The PDK used here is ASAP7 with modified .lib files: the timing, capacitance and power values were changed, while the .lef, .gds and wire RC files are unchanged. All results below are for the modified .lib, and differ from what the original PDK gives.

--- config.mk ---
export PLATFORM = asap7
export DESIGN_NAME = uart_tx_arbiter
export DESIGN_NICKNAME = d
export VERILOG_FILES = /design/src/rtl/uart_pkg.sv /design/src/rtl/uart_tx_arbiter_rr_pick.sv /design/src/rtl/uart_tx_arbiter.sv
export SDC_FILE = /design/constraint.sdc
export NUM_CORES = 1
export LEC_CHECK = 0
export BUFFER_PORTS_ARGS = -buffer_cell BUFx2_ASAP7_75t_R
export CORE_UTILIZATION = 45
export CORNER = TC
export DETAILED_ROUTE_END_ITERATION = 7
export PLACE_DENSITY_LB_ADDON = 0.08
export SLEW_MARGIN = 20
export SYNTH_ARGS = -nofsm -noshare
export SYNTH_HDL_FRONTEND = slang
export SYNTH_SLANG_ARGS = --single-unit
export TC_NLDM_LIB_FILES = /design/modified/asap7sc7p5t_AO_RVT_TT_nldm_211120.lib /design/modified/asap7sc7p5t_INVBUF_RVT_TT_nldm_220122.lib /design/modified/asap7sc7p5t_OA_RVT_TT_nldm_211120.lib /design/modified/asap7sc7p5t_SIMPLE_RVT_TT_nldm_211120.lib /design/modified/asap7sc7p5t_SEQ_RVT_TT_nldm_220123.lib
--- constraint.sdc ---
# times in ps, capacitances in fF
create_clock -name clk -period 485 [get_ports clk]
set_input_delay 48.5 -clock clk [delete_from_list [all_inputs] [get_ports clk]]
set_output_delay 48.5 -clock clk [all_outputs]
set_load 1 [all_outputs]
--- src/rtl/uart_pkg.sv ---
// ---------------------------------------------------------------------------
// uart_pkg
// Shared definitions for the UART transmit path.
//   DATA_SIZE_DEFAULT : default width of one FIFO word in bits
//   state_t           : arbiter state encoding (IDLE = 0, BUSY = 1)
// ---------------------------------------------------------------------------
package uart_pkg;

    localparam int DATA_SIZE_DEFAULT = 8;

    typedef enum logic {
        IDLE = 1'b0,
        BUSY = 1'b1
    } state_t;

endpackage

--- src/rtl/uart_tx_arbiter_rr_pick.sv ---
// ---------------------------------------------------------------------------
// rr_pick
// Combinational rotate-priority encoder. The scan starts at index rr_ptr
// and wraps modulo NUM_REQ; the first set request bit wins.
// Ports:
//   req    in  NUM_REQ  request vector
//   rr_ptr in  PTR_W    index with highest priority this cycle
//   pick   out NUM_REQ  one-hot winner (all zero when nothing requests)
//   valid  out 1        at least one request bit is set
// ---------------------------------------------------------------------------
module rr_pick #(
    parameter  int NUM_REQ = 4,
    localparam int PTR_W   = (NUM_REQ > 1) ? $clog2(NUM_REQ) : 1
) (
    input  logic [NUM_REQ-1:0] req,
    input  logic [PTR_W-1:0]   rr_ptr,
    output logic [NUM_REQ-1:0] pick,
    output logic               valid
);

    // Walk the requesters in rotated order; once valid is set the
    // remaining candidates are masked so pick stays one-hot.
    always_comb begin
        logic [PTR_W-1:0] idx;
        pick  = '0;
        valid = 1'b0;
        idx   = '0;
        for (int i = 0; i < NUM_REQ; i++) begin
            idx = PTR_W'((int'(rr_ptr) + i) % NUM_REQ);
            if (!valid && req[idx]) begin
                pick[idx] = 1'b1;
                valid     = 1'b1;
            end
        end
    end

endmodule

--- src/rtl/uart_tx_arbiter.sv ---
// ---------------------------------------------------------------------------
// uart_tx_arbiter
// Shares the single write port of the UART TX FIFO between NUM_REQ byte
// producers. Round-robin grant that is held for a whole frame, with writes
// back-pressured by the FIFO full flag.
// Ports:
//   clk         in  1                  system clock, rising edge
//   reset       in  1                  synchronous active-high reset
//   req         in  NUM_REQ            requester i wants the FIFO
//   wr_in       in  NUM_REQ            requester i presents a valid byte
//   last_in     in  NUM_REQ            presented byte ends the frame
//   w_data_in   in  NUM_REQ*DATA_SIZE  lane i at [i*DATA_SIZE +: DATA_SIZE]
//   gnt         out NUM_REQ            registered one-hot grant
//   ack         out NUM_REQ            byte of requester i accepted (comb.)
//   fifo_full   in  1                  FIFO full flag
//   fifo_wr     out 1                  FIFO write strobe (comb.)
//   fifo_w_data out DATA_SIZE          FIFO write data (granted lane)
// ---------------------------------------------------------------------------
module uart_tx_arbiter
    import uart_pkg::*;
#(
    parameter int DATA_SIZE = DATA_SIZE_DEFAULT,
    parameter int NUM_REQ   = 4,
    parameter int MAX_BURST = 16
) (
    input  logic                           clk,
    input  logic                           reset,
    input  logic [NUM_REQ-1:0]             req,
    input  logic [NUM_REQ-1:0]             wr_in,
    input  logic [NUM_REQ-1:0]             last_in,
    input  logic [NUM_REQ*DATA_SIZE-1:0]   w_data_in,
    output logic [NUM_REQ-1:0]             gnt,
    output logic [NUM_REQ-1:0]             ack,
    input  logic                           fifo_full,
    output logic                           fifo_wr,
    output logic [DATA_SIZE-1:0]           fifo_w_data
);

    localparam int PTR_W = (NUM_REQ > 1) ? $clog2(NUM_REQ) : 1;
    localparam int CNT_W = $clog2(MAX_BURST + 1);

    state_t             state, state_next;
    logic [NUM_REQ-1:0] gnt_next;
    logic [PTR_W-1:0]   rr_ptr, rr_ptr_next;
    logic [CNT_W-1:0]   burst_cnt, burst_cnt_next, burst_inc;
    logic [NUM_REQ-1:0] pick;
    logic               pick_valid;
    logic [PTR_W-1:0]   gnt_idx;
    logic               release_now;

    rr_pick #(.NUM_REQ(NUM_REQ)) u_rr_pick (
        .req    (req),
        .rr_ptr (rr_ptr),
        .pick   (pick),
        .valid  (pick_valid)
    );

    // Binary index of the granted lane, used to steer the lane mux.
    always_comb begin
        gnt_idx = '0;
        for (int i = 0; i < NUM_REQ; i++) begin
            if (gnt[i]) begin
                gnt_idx = PTR_W'(i);
            end
        end
    end

    // Write path. A byte is only taken from the granted lane while busy and
    // the FIFO has room; reset blocks writes combinationally so a frame being
    // cut off cannot push one more byte in the reset cycle.
    always_comb begin
        fifo_wr     = (state == BUSY) && !reset && wr_in[gnt_idx] && !fifo_full;
        ack         = fifo_wr ? gnt : '0;
        fifo_w_data = w_data_in[gnt_idx*DATA_SIZE +: DATA_SIZE];
        burst_inc   = burst_cnt + CNT_W'(1);
        // Release on end of frame, on hitting the burst limit, or when the
        // owner withdraws without handing over a byte this cycle.
        release_now = (state == BUSY) &&
                      ((fifo_wr && (last_in[gnt_idx] || burst_inc == CNT_W'(MAX_BURST))) ||
                       (!fifo_wr && !req[gnt_idx]));
    end

    // Next-state logic. A grant always passes through IDLE, which keeps the
    // grant one-hot and gives the rotation pointer time to settle.
    always_comb begin
        state_next     = state;
        gnt_next       = gnt;
        rr_ptr_next    = rr_ptr;
        burst_cnt_next = burst_cnt;
        case (state)
            IDLE: begin
                if (pick_valid) begin
                    state_next     = BUSY;
                    gnt_next       = pick;
                    burst_cnt_next = '0;
                end
            end
            BUSY: begin
                if (release_now) begin
                    state_next  = IDLE;
                    gnt_next    = '0;
                    rr_ptr_next = (gnt_idx == PTR_W'(NUM_REQ - 1)) ? '0 : gnt_idx + PTR_W'(1);
                end else if (fifo_wr) begin
                    burst_cnt_next = burst_inc;
                end
            end
            default: begin
                state_next = IDLE;
                gnt_next   = '0;
            end
        endcase
    end

    // State register.
    always_ff @(posedge clk) begin
        if (reset) begin
            state     <= IDLE;
            gnt       <= '0;
            rr_ptr    <= '0;
            burst_cnt <= '0;
        end else begin
            state     <= state_next;
            gnt       <= gnt_next;
            rr_ptr    <= rr_ptr_next;
            burst_cnt <= burst_cnt_next;
        end
    end

endmodule

--- asap7_excerpts/config.mk ---
# Excerpt of asap7/config.mk
# The design's config.mk overrides what is set with ?=.
export DONT_USE_CELLS          = *x1p*_ASAP7* *xp*_ASAP7*
export DONT_USE_CELLS          += SDF* ICG*
export PLACE_DENSITY ?= 0.60
export MIN_ROUTING_LAYER       ?= M2
export MIN_CLK_ROUTING_LAYER   ?= M4
export MAX_ROUTING_LAYER       ?= M7
--- asap7_excerpts/tech.lef ---
# Excerpt of asap7/lef/asap7_tech_1x_201209.lef
LAYER M2
  TYPE ROUTING ;
  DIRECTION HORIZONTAL ;
  WIDTH 0.018 ;
  PITCH 0.045 0.036 ;
END M2
LAYER M3
  TYPE ROUTING ;
  DIRECTION VERTICAL ;
  PITCH 0.036 ;
  WIDTH 0.018 ;
END M3
LAYER M4
  TYPE ROUTING ;
  DIRECTION HORIZONTAL ;
  PITCH 0.048 ;
  WIDTH 0.024 ;
END M4
LAYER M5
  TYPE ROUTING ;
  DIRECTION VERTICAL ;
  PITCH 0.048 ;
  WIDTH 0.024 ;
END M5
LAYER M6
  TYPE ROUTING ;
  DIRECTION HORIZONTAL ;
  PITCH 0.064 ;
  WIDTH 0.032 ;
END M6
LAYER M7
  TYPE ROUTING ;
  DIRECTION VERTICAL ;
  PITCH 0.064 ;
  WIDTH 0.032 ;
  TYPE ROUTING ;
  DIRECTION VERTICAL ;
END M7
# Excerpt of asap7/lef/asap7sc7p5t_28_R_1x_220121a.lef
SITE asap7sc7p5t
  CLASS CORE ;
  SIZE 0.054 BY 0.270 ;
END asap7sc7p5t
--- asap7_excerpts/setRC.tcl ---
# Excerpt of asap7/setRC.tcl
# Resistance in kohm and capacitance in fF, per um of wire. Final timing uses extracted values instead.
set_layer_rc -layer M2 -resistance 4.62311E-02 -capacitance 1.84542E-01
set_layer_rc -layer M3 -resistance 3.63251E-02 -capacitance 1.53955E-01
set_layer_rc -layer M4 -resistance 2.03083E-02 -capacitance 1.89434E-01
set_layer_rc -layer M5 -resistance 1.93005E-02 -capacitance 1.71593E-01
set_layer_rc -layer M6 -resistance 1.18619E-02 -capacitance 1.76146E-01
set_layer_rc -layer M7 -resistance 1.25311E-02 -capacitance 1.47030E-01
set_wire_rc -signal -resistance 3.23151E-02 -capacitance 1.73323E-01
set_wire_rc -clock -resistance 5.13971E-02 -capacitance 1.44549E-01
--- asap7_excerpts/modified/cells.lib ---
/* modified .lib: these are not the original PDK's values */
/* An excerpt, not the whole library; the values are the modified ones that the flow read. Cells:
   for some kinds of gate, the type with the most instances after synthesis. Some cells of the worst
   setup path after layout are included. Some of that path's arcs have their delay table, with only
   the index points near the path's slews and loads. Where several tables fit an arc's edges, the
   slowest sets its delay; tables that set no delay on this path are left out. The other tables are
   samples, cut to their first index points. Units and nominal conditions, the same in each file,
   are given once. Everything else is left out. */
/* /design/modified/asap7sc7p5t_AO_RVT_TT_nldm_211120.lib (modified) */
library (asap7sc7p5t_AO_RVT_TT_nldm_211120) {
  delay_model : table_lookup;
  capacitive_load_unit (1,ff);
  leakage_power_unit : "1pW";
  time_unit : "1ps";
  voltage_unit : "1V";
  nom_voltage : 0.7;
  lu_table_template (delay_template_7x7_x1) {
    variable_1 : input_net_transition;
    variable_2 : total_output_net_capacitance;
  }
  power_lut_template (power_template_7x7_x1) {
    variable_1 : input_transition_time;
    variable_2 : total_output_net_capacitance;
  }
  cell (AO211x2_ASAP7_75t_R) {
    area : 0.23328;
    pin (Y) {
      direction : output;
      function : "(A1 * A2) + (B) + (C)";
      max_capacitance : 92.16;
      timing () {
        related_pin : "B";
        timing_sense : positive_unate;
        timing_type : combinational;
        when : "(A1 * !A2 * !C)";
        cell_fall (delay_template_7x7_x1) {
          index_1 ("10, 20, 40, 80");
          index_2 ("1.44, 2.88, 5.76");
          values ( \
            "30.9301, 35.228, 42.3393", \
            "34.0267, 38.3117, 45.4309", \
            "39.414, 43.7837, 51.0434", \
            "46.9228, 51.4712, 58.8751" \
          );
        }
      }
    }
    pin (A1) {
      direction : input;
      capacitance : 0.814187;
      rise_capacitance : 0.800752;
      fall_capacitance : 0.814187;
    }
    pin (A2) {
      direction : input;
      capacitance : 0.767151;
      rise_capacitance : 0.760314;
      fall_capacitance : 0.767151;
    }
    pin (B) {
      direction : input;
      capacitance : 0.738121;
      rise_capacitance : 0.725792;
      fall_capacitance : 0.738121;
    }
    pin (C) {
      direction : input;
      capacitance : 0.773882;
      rise_capacitance : 0.773882;
      fall_capacitance : 0.772241;
    }
  }
  cell (AO21x1_ASAP7_75t_R) {
    area : 0.08748;
    leakage_power () {
      value : 80.0798;
    }
    pin (Y) {
      direction : output;
      function : "(A1 * A2) + (B)";
      max_capacitance : 46.08;
      internal_power () {
        related_pin : "B";
        when : "(!A1 * !A2)";
        rise_power (power_template_7x7_x1) {
          index_1 ("5, 10");
          index_2 ("0.72, 1.44");
          values ( \
            "0.160704, 0.16715", \
            "0.15409, 0.160172" \
          );
        }
      }
    }
    pin (A1) {
      direction : input;
      capacitance : 0.500422;
      rise_capacitance : 0.500422;
      fall_capacitance : 0.492731;
    }
    pin (A2) {
      direction : input;
      capacitance : 0.513018;
      rise_capacitance : 0.513018;
      fall_capacitance : 0.512649;
    }
    pin (B) {
      direction : input;
      capacitance : 0.513663;
      rise_capacitance : 0.508059;
      fall_capacitance : 0.513663;
    }
  }
}
/* /design/modified/asap7sc7p5t_INVBUF_RVT_TT_nldm_220122.lib (modified) */
library (asap7sc7p5t_INVBUF_RVT_TT_nldm_211120) {
  lu_table_template (delay_template_7x7_x1) {
    variable_1 : input_net_transition;
    variable_2 : total_output_net_capacitance;
  }
  cell (BUFx2_ASAP7_75t_R) {
    area : 0.0729;
    leakage_power () {
      value : 77.7628;
    }
    pin (Y) {
      direction : output;
      function : "A";
      max_capacitance : 92.16;
      timing () {
        related_pin : "A";
        timing_sense : positive_unate;
        timing_type : combinational;
        cell_rise (delay_template_7x7_x1) {
          index_1 ("5, 10");
          index_2 ("1.44, 2.88");
          values ( \
            "23.652, 28.2827", \
            "26.1347, 30.6682" \
          );
        }
      }
    }
    pin (A) {
      direction : input;
      capacitance : 0.432766;
      rise_capacitance : 0.432766;
      fall_capacitance : 0.432726;
    }
  }
  cell (INVx1_ASAP7_75t_R) {
    area : 0.04374;
    leakage_power () {
      value : 21.4867;
    }
    pin (Y) {
      direction : output;
      function : "!A";
      max_capacitance : 46.08;
      timing () {
        related_pin : "A";
        timing_sense : negative_unate;
        timing_type : combinational;
        cell_rise (delay_template_7x7_x1) {
          index_1 ("5, 10, 20");
          index_2 ("0.72, 1.44, 2.88");
          values ( \
            "7.11436, 10.1365, 16.0428", \
            "8.96034, 11.9644, 17.8323", \
            "11.941, 15.7267, 21.7995" \
          );
        }
      }
    }
    pin (A) {
      direction : input;
      capacitance : 0.681921;
      rise_capacitance : 0.681921;
      fall_capacitance : 0.681612;
    }
  }
}
/* /design/modified/asap7sc7p5t_OA_RVT_TT_nldm_211120.lib (modified) */
library (asap7sc7p5t_OA_RVT_TT_nldm_211120) {
  lu_table_template (delay_template_7x7_x1) {
    variable_1 : input_net_transition;
    variable_2 : total_output_net_capacitance;
  }
  power_lut_template (power_template_7x7_x1) {
    variable_1 : input_transition_time;
    variable_2 : total_output_net_capacitance;
  }
  cell (OA211x2_ASAP7_75t_R) {
    area : 0.11664;
    pin (Y) {
      direction : output;
      function : "(A1 * B * C) + (A2 * B * C)";
      max_capacitance : 92.16;
      timing () {
        related_pin : "B";
        timing_sense : positive_unate;
        timing_type : combinational;
        when : "(A1 * !A2 * C)";
        cell_rise (delay_template_7x7_x1) {
          index_1 ("40, 80, 160, 320");
          index_2 ("1.44, 2.88");
          values ( \
            "42.683, 47.6001", \
            "50.7309, 55.8973", \
            "61.9987, 67.3978", \
            "74.5959, 80.6204" \
          );
        }
      }
    }
    pin (A1) {
      direction : input;
      capacitance : 0.473449;
      rise_capacitance : 0.468629;
      fall_capacitance : 0.473449;
    }
    pin (A2) {
      direction : input;
      capacitance : 0.501401;
      rise_capacitance : 0.501151;
      fall_capacitance : 0.501401;
    }
    pin (B) {
      direction : input;
      capacitance : 0.381998;
      rise_capacitance : 0.381998;
      fall_capacitance : 0.375923;
    }
    pin (C) {
      direction : input;
      capacitance : 0.39232;
      rise_capacitance : 0.39232;
      fall_capacitance : 0.38398;
    }
  }
  cell (OA222x2_ASAP7_75t_R) {
    area : 0.17496;
    leakage_power () {
      value : 177.234;
    }
    pin (Y) {
      direction : output;
      function : "(A1 * B1 * C1) + (A1 * B1 * C2) + (A1 * B2 * C1) + (A1 * B2 * C2) + (A2 * B1 * C1) + (A2 * B1 * C2) + (A2 * B2 * C1) + (A2 * B2 * C2)";
      max_capacitance : 92.16;
      internal_power () {
        related_pin : "C2";
        when : "(!A1 * A2 * !B1 * B2 * !C1)";
        rise_power (power_template_7x7_x1) {
          index_1 ("5, 10");
          index_2 ("1.44, 2.88, 5.76");
          values ( \
            "0.281841, 0.287839, 0.296749", \
            "0.281435, 0.285857, 0.295577" \
          );
        }
      }
    }
    pin (A1) {
      direction : input;
      capacitance : 0.571399;
      rise_capacitance : 0.571284;
      fall_capacitance : 0.571399;
    }
    pin (A2) {
      direction : input;
      capacitance : 0.529067;
      rise_capacitance : 0.522465;
      fall_capacitance : 0.529067;
    }
    pin (B1) {
      direction : input;
      capacitance : 0.528259;
      rise_capacitance : 0.528259;
      fall_capacitance : 0.522005;
    }
    pin (B2) {
      direction : input;
      capacitance : 0.483945;
      rise_capacitance : 0.483045;
      fall_capacitance : 0.483945;
    }
    pin (C1) {
      direction : input;
      capacitance : 0.532028;
      rise_capacitance : 0.532028;
      fall_capacitance : 0.524991;
    }
    pin (C2) {
      direction : input;
      capacitance : 0.499731;
      rise_capacitance : 0.499731;
      fall_capacitance : 0.49937;
    }
  }
}
/* /design/modified/asap7sc7p5t_SIMPLE_RVT_TT_nldm_211120.lib (modified) */
library (asap7sc7p5t_SIMPLE_RVT_TT_nldm_211120) {
  lu_table_template (delay_template_7x7_x1) {
    variable_1 : input_net_transition;
    variable_2 : total_output_net_capacitance;
  }
  cell (AND2x2_ASAP7_75t_R) {
    area : 0.08748;
    leakage_power () {
      value : 64.408;
    }
    pin (Y) {
      direction : output;
      function : "(A * B)";
      max_capacitance : 92.16;
      timing () {
        related_pin : "A";
        timing_sense : positive_unate;
        timing_type : combinational;
        cell_rise (delay_template_7x7_x1) {
          index_1 ("5, 10");
          index_2 ("1.44, 2.88");
          values ( \
            "16.0897, 19.0566", \
            "17.0927, 20.0506" \
          );
        }
      }
    }
    pin (A) {
      direction : input;
      capacitance : 0.439827;
      rise_capacitance : 0.439827;
      fall_capacitance : 0.427794;
    }
    pin (B) {
      direction : input;
      capacitance : 0.478953;
      rise_capacitance : 0.478683;
      fall_capacitance : 0.478953;
    }
  }
  cell (NAND2x1_ASAP7_75t_R) {
    area : 0.08748;
    leakage_power () {
      value : 60.2154;
    }
    pin (Y) {
      direction : output;
      function : "(!A) + (!B)";
      max_capacitance : 46.08;
      timing () {
        related_pin : "A";
        timing_sense : negative_unate;
        timing_type : combinational;
        cell_rise (delay_template_7x7_x1) {
          index_1 ("40, 80, 160");
          index_2 ("2.88, 5.76");
          values ( \
            "44.3604, 60.3358", \
            "60.6539, 80.5187", \
            "83.5851, 111.074" \
          );
        }
      }
    }
    pin (A) {
      direction : input;
      capacitance : 0.871361;
      rise_capacitance : 0.871361;
      fall_capacitance : 0.839494;
    }
    pin (B) {
      direction : input;
      capacitance : 0.871491;
      rise_capacitance : 0.870182;
      fall_capacitance : 0.871491;
    }
  }
  cell (NOR2x1_ASAP7_75t_R) {
    area : 0.08748;
    leakage_power () {
      value : 33.6457;
    }
    pin (Y) {
      direction : output;
      function : "(!A * !B)";
      max_capacitance : 46.08;
      timing () {
        related_pin : "A";
        timing_sense : negative_unate;
        timing_type : combinational;
        cell_fall (delay_template_7x7_x1) {
          index_1 ("80, 160, 320");
          index_2 ("0.72, 1.44");
          values ( \
            "27.4248, 32.9375", \
            "37.0666, 44.6303", \
            "50.7599, 60.8956" \
          );
        }
      }
    }
    pin (A) {
      direction : input;
      capacitance : 0.981333;
      rise_capacitance : 0.944468;
      fall_capacitance : 0.981333;
    }
    pin (B) {
      direction : input;
      capacitance : 0.996836;
      rise_capacitance : 0.996836;
      fall_capacitance : 0.994416;
    }
  }
  cell (OR3x1_ASAP7_75t_R) {
    area : 0.08748;
    leakage_power () {
      value : 67.1748;
    }
    pin (Y) {
      direction : output;
      function : "(A) + (B) + (C)";
      max_capacitance : 46.08;
      timing () {
        related_pin : "A";
        timing_sense : positive_unate;
        timing_type : combinational;
        cell_fall (delay_template_7x7_x1) {
          index_1 ("20, 40");
          index_2 ("2.88, 5.76, 11.52, 23.04");
          values ( \
            "58.7351, 74.1987, 102.921, 159.093", \
            "67.1608, 82.5828, 111.353, 167.541" \
          );
        }
      }
    }
    pin (A) {
      direction : input;
      capacitance : 0.532358;
      rise_capacitance : 0.532358;
      fall_capacitance : 0.530471;
    }
    pin (B) {
      direction : input;
      capacitance : 0.497756;
      rise_capacitance : 0.487569;
      fall_capacitance : 0.497756;
    }
    pin (C) {
      direction : input;
      capacitance : 0.498013;
      rise_capacitance : 0.486876;
      fall_capacitance : 0.498013;
    }
  }
}
/* /design/modified/asap7sc7p5t_SEQ_RVT_TT_nldm_220123.lib (modified) */
library (asap7sc7p5t_SEQ_RVT_TT_nldm_220123) {
  lu_table_template (delay_template_7x7) {
    variable_1 : input_net_transition;
    variable_2 : total_output_net_capacitance;
  }
  power_lut_template (passive_power_template_7x1) {
    variable_1 : input_transition_time;
  }
  cell (DFFHQNx1_ASAP7_75t_R) {
    area : 0.2916;
    leakage_power () {
      value : 172.303;
    }
    pin (QN) {
      direction : output;
      function : "IQN";
      max_capacitance : 46.08;
      timing () {
        related_pin : "CLK";
        timing_sense : non_unate;
        timing_type : rising_edge;
        cell_rise (delay_template_7x7) {
          index_1 ("20, 40");
          index_2 ("5.76, 11.52, 23.04");
          values ( \
            "70.9741, 92.4815, 134.025", \
            "75.8921, 97.4119, 138.941" \
          );
        }
      }
    }
    pin (CLK) {
      direction : input;
      capacitance : 0.427262;
      rise_capacitance : 0.42702;
      fall_capacitance : 0.427262;
      internal_power () {
        when : "(!D * !QN)";
        fall_power (passive_power_template_7x1) {
          index_1 ("5, 10");
          values ( \
            "0.550884, 0.547589" \
          );
        }
      }
    }
    pin (D) {
      direction : input;
      capacitance : 0.50294;
      rise_capacitance : 0.50294;
      fall_capacitance : 0.500135;
    }
    ff (IQN,IQNN) {
      clocked_on : "CLK";
      next_state : "!D";
    }
  }
}
Results with the modified .lib:
# Use of the excerpt's cells after synthesis
# cell n total_area_um2
set synth_cells_by_type {}
lappend synth_cells_by_type {AO21x1 20 1.750}
lappend synth_cells_by_type {INVx1 13 0.569}
lappend synth_cells_by_type {DFFHQNx1 12 3.499}
lappend synth_cells_by_type {AND2x2 12 1.050}
lappend synth_cells_by_type {NOR2x1 11 0.962}
lappend synth_cells_by_type {BUFx2 10 0.729}
lappend synth_cells_by_type {OA222x2 9 1.575}
lappend synth_cells_by_type {NAND2x1 6 0.525}
lappend synth_cells_by_type {OR3x1 5 0.437}
lappend synth_cells_by_type {OA211x2 4 0.467}
lappend synth_cells_by_type {AO211x2 1 0.233}
lappend synth_cells_by_type {{other types (19)} 42 4.826}
lappend synth_cells_by_type {{all cells} 145 16.621}

# Worst setup path after layout, arc by arc
# Extracted parasitics: loads include the wires, and delays are computed at the effective capacitance, not at the whole load.
dict set report layout_launch {
  path_kind {reg2reg}
  launch_clk_at_ps 56.8
}
# cell pins edge_in_out wire_delay_in_ps input_transition_ps fanout load_cap_fF arc_delay_ps
set layout_path_arcs {}
lappend layout_path_arcs {DFFHQNx1 {CLK -> QN} {rise -> rise} 0.0 30.8 15 10.55 91.0}
lappend layout_path_arcs {NOR2x1 {A -> Y} {rise -> fall} 0.8 96.3 1 0.94 31.2}
lappend layout_path_arcs {AO211x2 {B -> Y} {fall -> fall} 0.1 31.3 1 1.08 35.9}
lappend layout_path_arcs {AO31x2 {A3 -> Y} {fall -> fall} 0.1 13.1 7 7.62 41.5}
lappend layout_path_arcs {OR3x1 {A -> Y} {fall -> fall} 1.4 39.4 11 9.63 100.6}
lappend layout_path_arcs {NAND2x1 {A -> Y} {fall -> rise} 0.6 112.4 7 4.09 79.4}
lappend layout_path_arcs {OA211x2 {B -> Y} {rise -> rise} 0.5 90.8 1 0.70 49.6}
dict set report layout_capture {
  arrival_time_ps 489.5
  required_ps 533.8
  path_slack_ps 44.3
}

Results with the modified .lib:
==> run_results.csv <==
group,metric,value,unit
synthesis,syn-cell-area,16.6,um^2
layout,register_area,3.50,um^2
timing,min_period,441,ps
synthesis,yosys.cell_types.count,30,
setup_path,start_kind,"register",
timing,rsz0062_at_grt,"false",
synthesis,seq_area_frac_synth,21.1,%
placement,place_congestion,0.546,
global_route,grt_pass1_wl,680,um
global_route,grt_overflow,0,
routing,drcViolationCount,0,
synthesis,synth.most_common_cell,"AO21x1",
placement,placed_cell_area,21.3,um^2
cts,numCtsBuffers,3,
setup_path,criticalPathCategory,"reg2reg",
global_route,grt_max_degree,16,
placement,io_buffers,63,
synthesis,synth-main-ff-cell,"DFFHQNx1",
cts,htree_levels,1,
routing,drt_pre_antenna_iters,3,
floorplan,dieHeight,8.08,um
timing,maxSlewHeadroom,57.0,%
synthesis,syn-num-nets,192,
layout,num-nets-final,247,
global_route,track_usage,8.04,%
timing,fmax,2.27,GHz
timing,fin_crit_sh,90.9,%
setup_path,cp.required,534,ps
layout,diodes,0,
setup_path,critPathMaxStageDelay,101,ps
floorplan,rows,22,
layout,synthToLayoutAreaGrowth,30.4,%
routing,ant_nets,0,
timing,max_slew.worst_pin.slew,138,ps
power,power.total,0.110,mW
synthesis,yosys_warnings,1,
floorplan,io_pins,64,
power,powerDensity,5090,mW/mm^2
routing,drtIter0Drc,13,
cts,cts_sinks,12,
synthesis,avgSynthCellArea,0.115,um^2
placement,placedCellCount,239,
layout,multiInputGateArea,11.0,um^2
setup_path,crit_slowest_cell,"OR3x1",
layout,drive_above_1_share,54.8,%
timing,holdWs,25.8,ps
floorplan,core_area,35.9,um^2
timing,finalMaxSlewViolations,0,
layout,finalNonFillerCells,243,
global_route,grt_pass1_vias,1468,
setup_path,critPathBufInv,0,
cts,cts_hold_buffers,0,
floorplan,die_area,65.2,um^2
timing,finClkSkew,4.10,ps
cts,cts_tree,"done",
floorplan,start_util,46.3,%
worst_hold_path,hold_class,"in2reg",
setup_path,worst-r2r-setup-slack,44,ps
synthesis,yosysTopAreaCellShare,21.1,%
setup_path,cp_data_arrival_time,490,ps
cts,clk_pin_slew_worst_paths,31,ps
synthesis,synth_common_cells,"AO21x1, INVx1, AND2x2, DFFHQNx1, NOR2x1",
setup_path,cp_top_family,"simple AND/OR/NAND/NOR gates",
timing,hold_viol,0,
setup_path,critPathCaptureType,"register",
synthesis,yosysTopAreaCell,"DFFHQNx1",
cts,cts-root-buf,"BUFx2",
routing,wl_per_cell,1.73,um
cts,postCtsSetupBuffers,0,
cts,cts_resized,0,
floorplan,die_w,8.08,um
power,p_leak,11.4,nW
routing,dr_total_vias,1580,
cts,clock_latency,57,ps
placement,hpwl,342,um
job,cap_viol_max_count,0,
timing,finalSetupTns,0,ps
routing,routed_wl,420,um
synthesis,synth_seq_cells,12,
synthesis,syn_inst,145,
cts,cts_buffer_depth,2,
layout,fill_cells,232,
layout,stdcell_area,21.7,um^2
routing,via_per_inst,6.50,
setup_path,cp_max_fo,15,
synthesis,synthArstFlopShare,0,%
setup_path,cp_cell_sequence,"NOR2x1 -> AO211x2 -> AO31x2 -> OR3x1 -> NAND2x1 -> OA211x2",
timing,setup_violations,0,
power,vdd_drop_max,0.00178,V
status,status,"finished, final reports clean",
synthesis,synthTopCellsByArea,"DFFHQNx1, AO21x1, OA222x2, AND2x2, NOR2x1",
[path summary, 6_finish.rpt]
kind / startpoint / to / cells past startpoint
max: gnt[1]$_SDFFE_PP0P_ / state$_SDFF_PP0_ / 6
min: reset / burst_cnt[4]$_SDFFE_PP0P_ / 2
max reg2reg: gnt[1]$_SDFFE_PP0P_ / state$_SDFF_PP0_ / 6
min reg2reg: burst_cnt[4]$_SDFFE_PP0P_ / burst_cnt[4]$_SDFFE_PP0P_ / 1
[area by class of cell]
type / count / share of cell area [%]
Multi-Input combinational cell: 102 / 50.6
Timing Repair Buffer: 66 / 22.4
Inverter: 15 / 3.36
Sequential cell: 12 / 16.2
Tap cell: 44 / 5.92
Clock buffer: 4 / 1.55
[layout by cell type (no fill, tap or decap), types with 2 or more instances in the layout]
cell / n
OA21x2: 3
AO21x2: 2
AND4x1: 4
OAI21x1: 4
AND2x2: 12
AO21x1: 20
AOI21x1: 2
NOR3x1: 2
NAND2x1: 6
OA211x2: 4
INVx1: 13
DFFHQNx1: 12
OA222x2: 9
NOR2x1: 11
AO32x1: 4
OR2x2: 3
OR3x1: 5
AND3x1: 4
BUFx3: 3
BUFx2: 66
[worst reg2reg max path: stages (launching register included)]
cell and delay [ps]:
DFFHQNx1 91, NOR2x1 32, AO211x2 36, AO31x2 42
OR3x1 102, NAND2x1 80, OA211x2 50
[cells by family after synthesis]
logic type,count (synthesis),synth area share [%]
AOI/OAI and AO/OA,53,38.5
and+or+nand+nor,49,27.5
buffers and inverters,31,13.0
DFF,12,21.1
[registers in the layout, summed over array words and instances (netlist names)]
| register | cells |
|---|---|
| burst_cnt | 5 |
| gnt | 4 |
| rr_ptr | 2 |
| state | 1 |
[power breakdown]
part	switching, mW	internal [mW]	total, mW
registers	0.00332	0.0302	0.0335
clock network	0.00912	0.0166	0.0257
logic	0.0152	0.0359	0.0511
total	0.0277	0.0827	0.110
[metal layers]
layer  global-route usage, %  vias up  routed length [um]
M1                         -      629                   -
M2                      17.8      813                 167
M3                      15.4      107                 190
M4                      2.45       31                  37
M5                      3.70        0                  26
M6                         0        0                   0
M7                         0        -                   0
[metrics by stage]
| stage | setup slack (ps) | utilization (%) |
|---|---|---|
| 2_1_floorplan | 134 | - |
| 3_3_place_gp | 56.4 | 59.4 |
| 3_5_place_dp | 44.9 | 59.4 |
| 4_1_cts | 46.5 | 60.3 |
| 5_1_grt | 30.8 | 60.3 |
| 6_report | 44.3 | 60.3 |
Note: power is estimated with default switching activity, not from simulation.
